==> config.mk <==
export PLATFORM = ihp-sg13g2
export DESIGN_NAME = data_mem_arbiter
export DESIGN_NICKNAME = d
export VERILOG_FILES = /design/src/rtl/data_mem_arbiter_pkg.sv /design/src/rtl/data_mem_align_chk.sv /design/src/rtl/data_mem_arbiter.sv
export SDC_FILE = /design/constraint.sdc
export NUM_CORES = 1
export LEC_CHECK = 0
export ABC_AREA = 1
export BUFFER_PORTS_ARGS = -buffer_cell sg13g2_buf_4
export CAP_MARGIN = 40
export CELL_PAD_IN_SITES_DETAIL_PLACEMENT = 1
export CELL_PAD_IN_SITES_GLOBAL_PLACEMENT = 1
export CORE_ASPECT_RATIO = 1.2
export CORE_MARGIN = 18
export CORE_UTILIZATION = 39
export CTS_BUF_LIST = sg13g2_buf_8 sg13g2_buf_16
export DETAILED_ROUTE_END_ITERATION = 6
export HOLD_SLACK_MARGIN = 0.1
export PLACE_DENSITY = 0.93
export SYNTH_ARGS = -nofsm -noshare
export SYNTH_HDL_FRONTEND = slang
export SYNTH_SLANG_ARGS = --single-unit
==> constraint.sdc <==
create_clock -name clk -period 3.6 [get_ports clk]
set_clock_uncertainty 0.2 [all_clocks]
set_input_delay 0.54 -clock clk [delete_from_list [all_inputs] [get_ports clk]]
set_output_delay 0.54 -clock clk [all_outputs]
set_load 0.02 [all_outputs]
==> src/rtl/data_mem_arbiter_pkg.sv <==
// Shared encodings for the data memory arbiter: FSM states, access sizes
// and owner codes.
package data_mem_arbiter_pkg;

    typedef enum logic [2:0] {
        ST_IDLE  = 3'd0,
        ST_ISSUE = 3'd1,
        ST_WAIT  = 3'd2,
        ST_RESP  = 3'd3,
        ST_ERR   = 3'd4
    } state_t;

    localparam logic [1:0] SZ_B = 2'b00;
    localparam logic [1:0] SZ_H = 2'b01;
    localparam logic [1:0] SZ_W = 2'b10;

    typedef enum logic {
        OWN_CORE = 1'b0,
        OWN_DBG  = 1'b1
    } owner_t;

endpackage

==> src/rtl/data_mem_align_chk.sv <==
// Flags accesses that must not reach memory: misaligned halfword/word or
// the reserved size code.
module data_mem_align_chk
    import data_mem_arbiter_pkg::*;
(
    input  logic [1:0] addr,
    input  logic [1:0] size,
    output logic       err
);

    always_comb begin
        err = 1'b0;
        case (size)
            SZ_B:    err = 1'b0;
            SZ_H:    err = addr[0];
            SZ_W:    err = |addr;
            default: err = 1'b1;
        endcase
    end

endmodule

==> src/rtl/data_mem_arbiter.sv <==
// Two-master arbiter (core MemoryAccess stage, debug/loader) in front of the
// single-port data memory; every access walks IDLE -> ISSUE -> [WAIT] -> RESP.
module data_mem_arbiter
    import data_mem_arbiter_pkg::*;
#(
    parameter int XLEN     = 32,
    parameter int AWIDTH   = 14,
    parameter int READ_LAT = 1
) (
    input  logic              clk,
    input  logic              rst,
    input  logic              c_req,
    input  logic [AWIDTH-1:0] c_addr,
    input  logic [XLEN-1:0]   c_wdata,
    input  logic [2:0]        c_we,
    output logic              c_ack,
    output logic              c_err,
    output logic [XLEN-1:0]   c_rdata,
    output logic              stall_memoryaccess,
    input  logic              d_req,
    input  logic [AWIDTH-1:0] d_addr,
    input  logic [XLEN-1:0]   d_wdata,
    input  logic [2:0]        d_we,
    output logic              d_ack,
    output logic              d_err,
    output logic [XLEN-1:0]   d_rdata,
    output logic [AWIDTH-1:0] data_mem_addr,
    output logic [XLEN-1:0]   data_mem_wdata,
    output logic [2:0]        data_mem_we,
    input  logic [XLEN-1:0]   data_mem_out,
    output logic              busy
);

    localparam logic [2:0] LAT_CNT = 3'(READ_LAT);

    state_t      state_reg;
    owner_t      owner_reg;
    owner_t      last_grant_reg;
    logic        write_reg;
    logic [2:0]  cnt_reg;

    owner_t            sel_owner;
    logic [AWIDTH-1:0] sel_addr;
    logic [XLEN-1:0]   sel_wdata;
    logic [2:0]        sel_we;
    logic              sel_err;

    // Round-robin: on a tie the requester that was not served last wins.
    always_comb begin
        sel_owner = OWN_CORE;
        if (c_req && d_req) begin
            sel_owner = (last_grant_reg == OWN_DBG) ? OWN_CORE : OWN_DBG;
        end else if (d_req) begin
            sel_owner = OWN_DBG;
        end
        sel_addr  = (sel_owner == OWN_DBG) ? d_addr  : c_addr;
        sel_wdata = (sel_owner == OWN_DBG) ? d_wdata : c_wdata;
        sel_we    = (sel_owner == OWN_DBG) ? d_we    : c_we;
    end

    data_mem_align_chk u_align_chk (
        .addr (sel_addr[1:0]),
        .size (sel_we[1:0]),
        .err  (sel_err)
    );

    assign stall_memoryaccess = c_req & ~c_ack;
    assign busy               = (state_reg != ST_IDLE);

    // Outputs are registered on the transition into the state they belong to,
    // so ack/err/rdata are visible during RESP/ERR and data_mem_we during ISSUE.
    always_ff @(posedge clk or posedge rst) begin
        if (rst) begin
            state_reg      <= ST_IDLE;
            owner_reg      <= OWN_CORE;
            last_grant_reg <= OWN_DBG;
            write_reg      <= 1'b0;
            cnt_reg        <= 3'd0;
            data_mem_addr  <= '0;
            data_mem_wdata <= '0;
            data_mem_we    <= 3'b000;
            c_ack          <= 1'b0;
            c_err          <= 1'b0;
            c_rdata        <= '0;
            d_ack          <= 1'b0;
            d_err          <= 1'b0;
            d_rdata        <= '0;
        end else begin
            c_ack       <= 1'b0;
            d_ack       <= 1'b0;
            data_mem_we <= 3'b000;
            case (state_reg)
                ST_IDLE: begin
                    if (c_req || d_req) begin
                        owner_reg      <= sel_owner;
                        last_grant_reg <= sel_owner;
                        write_reg      <= sel_we[2];
                        if (sel_err) begin
                            state_reg <= ST_ERR;
                            if (sel_owner == OWN_DBG) begin
                                d_ack   <= 1'b1;
                                d_err   <= 1'b1;
                                d_rdata <= '0;
                            end else begin
                                c_ack   <= 1'b1;
                                c_err   <= 1'b1;
                                c_rdata <= '0;
                            end
                        end else begin
                            state_reg      <= ST_ISSUE;
                            data_mem_addr  <= sel_addr;
                            data_mem_wdata <= sel_wdata;
                            data_mem_we    <= sel_we;
                        end
                    end
                end
                ST_ISSUE: begin
                    if (write_reg) begin
                        state_reg <= ST_RESP;
                        if (owner_reg == OWN_DBG) begin
                            d_ack <= 1'b1;
                            d_err <= 1'b0;
                        end else begin
                            c_ack <= 1'b1;
                            c_err <= 1'b0;
                        end
                    end else begin
                        cnt_reg   <= LAT_CNT;
                        state_reg <= ST_WAIT;
                    end
                end
                ST_WAIT: begin
                    if (cnt_reg == 3'd1) begin
                        state_reg <= ST_RESP;
                        if (owner_reg == OWN_DBG) begin
                            d_ack   <= 1'b1;
                            d_err   <= 1'b0;
                            d_rdata <= data_mem_out;
                        end else begin
                            c_ack   <= 1'b1;
                            c_err   <= 1'b0;
                            c_rdata <= data_mem_out;
                        end
                    end else begin
                        cnt_reg <= cnt_reg - 3'd1;
                    end
                end
                ST_RESP: state_reg <= ST_IDLE;
                ST_ERR:  state_reg <= ST_IDLE;
                default: state_reg <= ST_IDLE;
            endcase
        end
    end

endmodule
### Yosys cells after proc, flatten, opt, wreduce, memory -nomap -nowiden

Index checks and enable logic that the tools add are counted.

* $add $sub $neg: 1
* equal/unequal tests: 15
* multiplexer cells: 58
* bitwise logic cells: 3
* reduce and logical (&&, ||, !) cells: 17

Operators by type and width (count)
* $mux 32: 11
* $pmux 32 s2: 2
* $mux 1: 28
* $mux 3: 9
* $reduce_and 6->1: 4
* $ne 2x2->1 const B: 10
* $pmux 1 s3: 5
* $mux 14: 1
* $pmux 3 s3: 1
* $eq 3x1->1 const B: 2
* $pmux 3 s2: 1
* $reduce_and 3->1: 2
* $reduce_bool 3->1: 2
* $reduce_and 2->1: 2
* $reduce_bool 2->1: 2
* $eq 3x2->1 const B: 1
* $logic_not 3->1: 1
* $sub 3x1->3 const B: 1
* $eq 2x1->1 const B: 1
* $eq 2x2->1 const B: 1
* $logic_not 2->1: 1
* $not 1->1: 2
* $reduce_or 2->1: 1
* $and 1x1->1: 1
* other kinds (2): 2

* flip-flop bits (word level): 126
* input bits: 134
* output and inout port bits: 119

### Longest topological paths before layout

Gate-level depths: netlist (run 1).

* depth after elaboration: 8
* mapped depth: 15
* depth with buffers taken out: 12

### Cells and area by module

A second synthesis (run 1) with hierarchy kept.

* cells, all modules: 686
* area, all modules: 11185.8 µm²

By module, submodules not included
* data_mem_arbiter: times used 1, cells each 683, area an instance 11147.7 µm²
* data_mem_align_chk: times used 1, cells each 3, area an instance 38.1 µm²

### Worst setup path after synthesis (run 1)

No wires, ideal clock.

* path type: input-to-reg
* start: input c_req
* end: register d_rdata[15]
* data arrival time: 1.392 ns
* required time: 3.281 ns
* setup slack: 1.889 ns
* cell stages on the path: 13
* buffers on the path: 5
* path through: nand2_2 nand2_2 buf_8 nand2_1 o21ai_1 buf_4 nor2b_2 buf_2 nand3_1 buf_8 buf_8 nand2_2 nand2_1

* longest elaborated chain between the ends: 7
* elaborated cells between the ends (all ways): 14
* classes of those cells: eq/ne: 5; mux: 4; reduce/logical: 5

Ends and longest elaborated chain
* start, declared: RTL line data_mem_arbiter.sv:12 `input logic c_req,`
* $logic_and 1x1->1: RTL line data_mem_arbiter.sv:51 `if (c_req && d_req) begin`
* $mux 1: RTL line data_mem_arbiter.sv:51
* $mux 3 / $mux 14 (equally long branches): RTL line data_mem_arbiter.sv:58, data_mem_arbiter.sv:56
* $eq 2x2->1, or another cell as far along: RTL line data_mem_align_chk.sv:13 `case (size)`
* $pmux 1 s3: RTL line data_mem_align_chk.sv:13
* $ne 2x2->1 (no source line)
* $reduce_and 6->1 (no source line) (*)
* end signal, assigned: RTL line data_mem_arbiter.sv:138 `d_rdata <= data_mem_out;`
* end, declared: RTL line data_mem_arbiter.sv:26 `output logic [XLEN-1:0] d_rdata,`

Every way passes the cells marked *; elsewhere a longest branch is shown, timed or not.
A chain may end at the register's enable or synchronous reset.

### Final worst setup path (run 1)

* start: input c_req
* end: register d_rdata[18]

The elaborated chain is that of the path after synthesis.

==> results of run 1 <==
==> synth_stat cells, drive strengths merged <==
| cell type | count |
|---|---|
| a21o | 1 |
| a21oi | 6 |
| a22oi | 1 |
| buf | 56 |
| dfrbpq | 126 |
| inv | 17 |
| nand2 | 199 |
| nand2b | 52 |
| nand3 | 9 |
| nand4 | 64 |
| nor2 | 12 |
| nor2b | 36 |
| nor3 | 3 |
| o21ai | 100 |
==> final cells by class <==
class                      instances  area (um2)
timing repair buffer             373        4730
inverter                          17        98.0
multi-input combinational        483        4340
clock buffer                      49        1500
sequential                       126        6170
fill                            1889       12000
clock inverter                     2        10.9
==> worst min-delay path by stage <==
stage / end / depth (start not counted) / from / slack [ns]
floorplan: write_reg / 2 / write_reg / 0.07
global placement: d_rdata[6] / 2 / d_rdata[6] / 0.08
detailed placement: d_rdata[11] / 2 / d_rdata[11] / 0.08
CTS: c_rdata[30] / 2 / c_rdata[30] / 0.10
global route: c_rdata[30] / 2 / c_rdata[30] / 0.11
finish: data_mem_wdata[22] / 2 / data_mem_wdata[22] / 0.09
==> kinds of logic after synthesis <==
group | Yosys count | synth area share (%)
buf+inv | 73 | 7.81
compound gates | 108 | 8.69
simple gates | 375 | 29.3
flops | 126 | 54.1
==> routing by layer <==
layer	share of wire [%]	GRT usage [%]	vias to the layer above
Metal2	51	25.9	2943
Metal1	-	-	3112
Metal5	0	0	-
Metal3	46	17.5	158
Metal4	3.2	0.536	0
==> per-stage QoR <==
step                      total power [uW]  utilization (%)  instance area [um2]  setup slack [ns]  std cells
after floorplan                       4300                -                11400             0.497        682
after global placement                5100             52.1                15000              1.04        978
after detailed placement              5200             52.1                15000             0.894        978
after CTS                             7230             58.5                16900              1.23       1050
after global routing                  7550             58.5                16900             0.990       1050
final                                 7220             58.5                16900              1.15       1050
==> power by group through the flow <==
stage | clock network (uW) | logic [uW] | registers (uW)
final | 1870 | 2440 | 2910
after CTS | 1880 | 2440 | 2910
after global placement | 0 | 2200 | 2900
after floorplan | 0 | 1160 | 3140
after global routing | 1950 | 2640 | 2960
after detailed placement | 0 | 2290 | 2920
==> worst max-delay path, cell delays in order <==
cell and delay [ns]:
buf_4 0.08, nand2_2 0.08, nand2_2 0.08, buf_1 0.15, nand2_1 0.09, nand2_1 0.05, nand2_1 0.07, nand2_2 0.05
nand2_2 0.08, nand2_2 0.06, buf_1 0.15, buf_1 0.19, buf_1 0.19, buf_1 0.21, buf_1 0.21, nand4_1 0.15
nand2_1 0.07
==> qor.csv, run 1 <==
stage;metric;value;unit
worst_setup_path;regToRegStartpoint;last_grant_reg;
detailed_routing;wl_metal3;15900;um
detailed_routing;drtPass1Iterations;5;
synth;ys_warn_count;1;
sta;period_minus_slack;2.45;ns
global_route;grt_max_degree;17;
detailed_routing;via_per_inst;5.92;
synth;synth_area_leaders;dfrbpq_1 (54%), nand2_1 (9.5%), o21ai_1 (8.0%), nand4_1 (6.1%), nand2_2 (4.7%);
pwr;p_leak;0.789;uW
clocking;clkTransAtPathRegs;0.03;ns
synth;synth-seq-cells;126;
clocking;hold_buffers;21;
pwr;seqPwrFrac;40.4;%
clocking;cts_buffer_depth;3;
pwr;p_sw;2210;uW
pwr;p_sw_share;30.7;%
layout;syn_to_final_growth;47.8;%
detailed_routing;wl_per_cell;32.8;um
sta;whs;0.0938;ns
layout;final_common_cell;buf_4;
clocking;clock_latency;0.37;ns
floorplan;die_h;223;um
detailed_routing;wl;34500;um
floorplan;core;28800;um2
placement;dpl.hpwl;25700;um
pwr;ir_drop;0.00942;V
sta;finalHoldViolCount;0;
sta;max_slew_margin;88.0;%
layout;antenna_cells;0;
synth;postSynthNetCount;816;
synth;synthDistinctLibCells;25;
clocking;postCtsResizedCells;0;
placement;io_buffers;252;
worst_setup_path;worstPathRequired;3.65;ns
layout;num-nets-final;1184;
sta;setup_viol;0;
worst_setup_path;cp.arrival;2.50;ns
detailed_routing;drc;0;
sta;final_max_slew_viol_count;0;
layout;drive_above_1_share;34.5;%
synth;synth.top_cell.area_share;54.1;%
global_route;grtUsageTotal;10.8;%
outcome;status;finished with violations;
clocking;cts_setup_buffers;0;
floorplan;tap-cell-count;0;
global_route;grt_overflow_total;0;
clocking;root_buffer;buf_8;
run;drv_cap;0;
global_route;grt_pass1_wl;52300;um
min_path;hp-class;flip-flop to flip-flop;
layout;top_regs;c_rdata (32), d_rdata (32), data_mem_wdata (32);
pwr;combPwrFrac;33.8;%
synth;avgSynthCellArea;16.7;um2
worst_setup_path;path_class;primary input to flip-flop;
global_route;grt_pass1_vias;6871;
sta;fmax;0.408;GHz
floorplan;num_io_pins;253;
sta;fanout_violations;1;
synth;seq_area_frac_synth;54.1;%
synth;syn-instance-count;682;
detailed_routing;antenna_left;0;
floorplan;num_rows;49;
sta;rsz0062_at_grt;no;
placement;gp_congestion;0.622;
worst_setup_path;cp_max_fo;8;
global_route;antenna_found_initial;0;
worst_setup_path;crit_path_end;d_rdata[18];
detailed_routing;initialDrtViolationCount;361;
detailed_routing;metal4_length;1090;um
sta;finalSetupTns;0;ns
clocking;cts_tree;done;
pwr;clockPowerShare;25.9;%
detailed_routing;route.layer.metal2.wl;17500;um
pwr;p_int;5010;uW
worst_setup_path;ff2ff_path_depth;16;
pwr;p_per_area;428;nW/um2
layout;final_cell_mix;buf_4 (252), nand2_1 (150), dfrbpq_1 (126);
clocking;clkSinkCount;126;
worst_setup_path;r2r_end;d_rdata[18];
synth;synth_area;11400;um2
sta;period_share;68.2;%
clocking;htree_levels;5;
floorplan;die_w;192;um
floorplan;dieArea;42900;um2
sta;tightest_slew;0.301;ns
outcome;violations;fanout limit;
detailed_routing;dr_total_vias;6213;
synth;synth.largest_area_cell;dfrbpq_1;
clocking;cts_made_buffers;49;
worst_setup_path;cp-startpoint;c_req;
floorplan;initial_core_util;39.6;%
worst_setup_path;endpoint_kind;flip-flop;
worst_setup_path;start_kind;primary input;
worst_setup_path;rrSetupSlack;1.16;ns
(Power assumes the default switching activity.)
==> inputs of run 2 (changes only) <==
--- a/config.mk
+++ b/config.mk
@@ -5,18 +5,18 @@
 export SDC_FILE = /design/constraint.sdc
 export NUM_CORES = 1
 export LEC_CHECK = 0
-export ABC_AREA = 1
+export ABC_AREA = 0
 export BUFFER_PORTS_ARGS = -buffer_cell sg13g2_buf_4
 export CAP_MARGIN = 40
 export CELL_PAD_IN_SITES_DETAIL_PLACEMENT = 1
 export CELL_PAD_IN_SITES_GLOBAL_PLACEMENT = 1
 export CORE_ASPECT_RATIO = 1.2
 export CORE_MARGIN = 18
-export CORE_UTILIZATION = 39
+export CORE_UTILIZATION = 36
 export CTS_BUF_LIST = sg13g2_buf_8 sg13g2_buf_16
 export DETAILED_ROUTE_END_ITERATION = 6
 export HOLD_SLACK_MARGIN = 0.1
-export PLACE_DENSITY = 0.93
+export PLACE_DENSITY = 0.89
 export SYNTH_ARGS = -nofsm -noshare
 export SYNTH_HDL_FRONTEND = slang
 export SYNTH_SLANG_ARGS = --single-unit
==> constraint.sdc (replaced) <==
create_clock -name clk -period 2.2 [get_ports clk]
set_clock_uncertainty 0.2 [all_clocks]
set_input_delay 0.33 -clock clk [delete_from_list [all_inputs] [get_ports clk]]
set_output_delay 0.33 -clock clk [all_outputs]
set_load 0.02 [all_outputs]
==> qor.csv, run 2 <==
stage;metric;value;unit;change
global_route;antenna_found_initial;0;;unchanged
layout;regArea;6170;um2;unchanged
global_route;grt_overflow_total;0;;unchanged
worst_setup_path;cp_max_fo;8;;unchanged
detailed_routing;drtPass1Iterations;4;;was 5
layout;top_regs;c_rdata (32), d_rdata (32), data_mem_wdata (32);;unchanged
clocking;cts_setup_buffers;0;;unchanged
min_path;hp-class;flip-flop to flip-flop;;unchanged
sta;whs;0.108;ns;was 0.0938 ns
synth;synth_common_cells;dfrbpq_1 (126), mux2_1 (88), nor2_1 (76), a21o_1 (69), nand2_1 (36);;was nand2_1 (150), dfrbpq_1 (126), o21ai_1 (100), nand4_1 (64), nand2b_1 (50)
placement;dpl_cell_area;14300;um2;was 15000 um2
layout;num-fill-cells;1701;;was 1889
synth;avgSynthCellArea;21.5;um2;was 16.7 um2
placement;io_buffers;252;;unchanged
floorplan;core;29000;um2;was 28800 um2
placement;dpl.hpwl;23200;um;was 25700 um
sta;final_max_slew_viol_count;0;;unchanged
sta;max_slew_margin;87.9;%;was 88.0%
detailed_routing;drc;0;;unchanged
clocking;clkSinkCount;126;;unchanged
layout;multi_input_comb_area;3960;um2;was 4340 um2
synth;seq_area_frac_synth;57.9;%;was 54.1%
worst_setup_path;slowest_delay;0.38;ns;was 0.21 ns
global_route;grt_pass1_wl;53900;um;was 52300 um
layout;final_area;18000;um2;was 16900 um2
detailed_routing;wl;37300;um;was 34500 um
pwr;power.total;12100;uW;was 7220 uW
run;drv_cap;0;;unchanged
floorplan;die_h;225;um;was 223 um
floorplan;num_io_pins;253;;unchanged
worst_setup_path;path_class;primary input to flip-flop;;unchanged
synth;synth.top_cell.area_share;57.9;%;was 54.1%
placement;gp_congestion;0.561;;was 0.622
worst_setup_path;endpoint_kind;flip-flop;;unchanged
pwr;p_int;8800;uW;was 5010 uW
pwr;clockPowerShare;25.3;%;was 25.9%
synth;synth_area;10700;um2;was 11400 um2
synth;syn-instance-count;496;;was 682
worst_setup_path;worstPathRequired;2.24;ns;was 3.65 ns
worst_setup_path;start_kind;primary input;;unchanged
synth;dominantRegCellSynth;dfrbpq_1;;unchanged
layout;antenna_cells;0;;unchanged
clocking;cts_tree;done;;unchanged
sta;finalSetupTns;0;ns;unchanged
pwr;ir_drop;0.0166;V;was 0.00942 V
synth;synth-seq-cells;126;;unchanged
sta;rsz0062_at_grt;no;;unchanged
layout;drive_above_1_share;34.0;%;was 34.5%
pwr;p_per_area;674;nW/um2;was 428 nW/um2
worst_setup_path;cp.arrival;2.22;ns;was 2.50 ns
detailed_routing;dr_total_vias;5696;;was 6213
sta;period_minus_slack;2.18;ns;
global_route;grtUsageTotal;11.4;%;was 10.8%
detailed_routing;via_per_inst;5.93;;was 5.92
pwr;p_sw;3310;uW;was 2210 uW
pwr;p_sw_share;27.3;%;was 30.7%
floorplan;num_rows;49;;unchanged
global_route;grt_max_degree;17;;unchanged
synth;synth_area_leaders;dfrbpq_1 (58%), mux2_1 (15%), a21o_1 (8.2%), nor2_1 (5.2%), nand2_1 (2.5%);;was dfrbpq_1 (54%), nand2_1 (9.5%), o21ai_1 (8.0%), nand4_1 (6.1%), nand2_2 (4.7%)
sta;fanout_violations;1;;unchanged
synth;synth.largest_area_cell;dfrbpq_1;;unchanged
synth;ys_warn_count;1;;unchanged
floorplan;die_w;193;um;was 192 um
clocking;cts_buffer_depth;3;;unchanged
synth;postSynthNetCount;630;;was 816
clocking;root_buffer;buf_8;;unchanged
clocking;clock_latency;0.36;ns;was 0.37 ns
floorplan;tap-cell-count;0;;unchanged
detailed_routing;initialDrtViolationCount;414;;was 361
worst_setup_path;crit_path_cell_trace;dlygate4sd3_1 -> buf_4 -> nor3_1 -> nor2_1 -> a21oi_2 -> and2_1 -> buf_2 -> buf_2 -> mux2_1;;was buf_4 -> nand2_2 -> nand2_2 -> buf_1 -> nand2_1 -> nand2_1 -> nand2_1 -> nand2_2 -> nand2_2 -> nand2_2 -> buf_1 -> buf_1 -> buf_1 -> buf_1 -> buf_1 -> nand4_1 -> nand2_1
worst_setup_path;crit_buf_inv;4;;was 7
layout;final_cell_mix;buf_4 (252), dlygate4sd3_1 (131), dfrbpq_1 (126);;was buf_4 (252), nand2_1 (150), dfrbpq_1 (126)
clocking;cts_made_buffers;49;;unchanged
layout;stdcell_count;960;;was 1050
detailed_routing;antenna_left;0;;unchanged
sta;finalHoldViolCount;0;;unchanged
pwr;p_leak;0.790;uW;was 0.789 uW
layout;num-nets-final;1094;;was 1184
worst_setup_path;slowest_stage;dlygate4sd3_1;;was buf_1
outcome;status;finished with violations;;unchanged
detailed_routing;wl_per_cell;38.8;um;was 32.8 um
pwr;combPwrFrac;32.9;%;was 33.8%
outcome;violations;fanout limit;;unchanged
global_route;grt_pass1_vias;6109;;was 6871
clocking;htree_levels;5;;unchanged
worst_setup_path;cp_top_family;buffers and inverters;;unchanged
floorplan;dieArea;43400;um2;was 42900 um2
floorplan;initial_core_util;36.8;%;was 39.6%
placement;dpl.cell_count;778;;was 978
sta;tightest_slew;0.303;ns;was 0.301 ns
layout;final_common_cell;buf_4;;unchanged
sta;period_share;99.0;%;
pwr;seqPwrFrac;41.7;%;was 40.4%
synth;yosysMostFrequentCell;dfrbpq_1;;was nand2_1
layout;syn_to_final_growth;68.6;%;was 47.8%
worst_setup_path;cpMostUsedCell;buf_2;;was buf_1
synth;synthDistinctLibCells;28;;was 25
sta;fmax;0.459;GHz;
clocking;clkTransAtPathRegs;0.02;ns;was 0.03 ns
sta;setup_viol;0;;unchanged
run 2: changes by cell type after synthesis, moves of 9 or more:
cell,previous run,this run
a21o_1,1,69
and2_1,0,9
buf_1,26,16
inv_1,16,6
mux2_1,0,88
mux2_2,0,9
nand2_1,150,36
nand2_2,49,0
nand2b_1,50,7
nand3_1,9,0
nand4_1,64,0
nor2_1,9,76
nor2b_1,35,4
o21ai_1,100,7
run 2: layout make-up:
cell class	count	area share (%)
multi-input cells	328	22.1
inverters	7	0.232
flip-flops and latches	126	34.3
clock inverters	2	0.0606
repair buffers	448	35.0
clock buffers	49	8.37
run 2: cells by family after synthesis:
group | count (synthesis) | share of synthesized area [%]
multiplexers | 97 | 16.7
buffers and inverters | 42 | 4.95
flip-flops | 126 | 57.9
AND/OR/NAND/NOR | 143 | 10.4
AO/OA/AOI/OAI | 88 | 10.1
run 2: stage by stage:
stage / setup WS (ns) / util (%)
floorplan: 0.358 / -
global placement: 0.335 / 49.4
detailed placement: 0.279 / 49.4
CTS: 0.0179 / 62.0
global route: 0.00958 / 62.0
finish: 0.0228 / 62.0
run 2: layer usage:
metal / global-route usage [%] / wire, um
Metal2: 33.4 / 23200
Metal4: 1.41 / 2200
Metal5: 0 / 0
Metal3: 12.9 / 11900
run 2: final timing paths:
kind | startpoint | end | slack [ns] | depth (start not counted)
worst max-delay path | d_addr[0] | data_mem_wdata[16] | 0.02 | 9
worst min-delay path | d_rdata[4] | d_rdata[4] | 0.11 | 1
worst max register to register | last_grant_reg | data_mem_wdata[2] | 0.11 | 8
worst min register to register | d_rdata[4] | d_rdata[4] | 0.11 | 1
max in group asynchronous | rst | d_rdata[16] | 0.80 | 5
min in group asynchronous | rst | d_rdata[30] | 0.45 | 3
run 2: power by group through the flow:
stage / clock network [uW] / logic [uW] / registers [uW]
3_5_place_dp: 0 / 3640 / 5020
6_report: 3070 / 3990 / 5050
2_1_floorplan: 0 / 1480 / 5410
3_3_place_gp: 0 / 3550 / 4990
5_1_grt: 3190 / 4240 / 5130
4_1_cts: 3040 / 3880 / 5000
run 2: what timing repair did:
| action | CTS | global route |
|---|---|---|
| setup endpoints to repair | 0 | 15 |
| hold endpoints to repair | 117 | 0 |
| gates resized for setup | 0 | 3 |
| hold buffers | 131 | 0 |
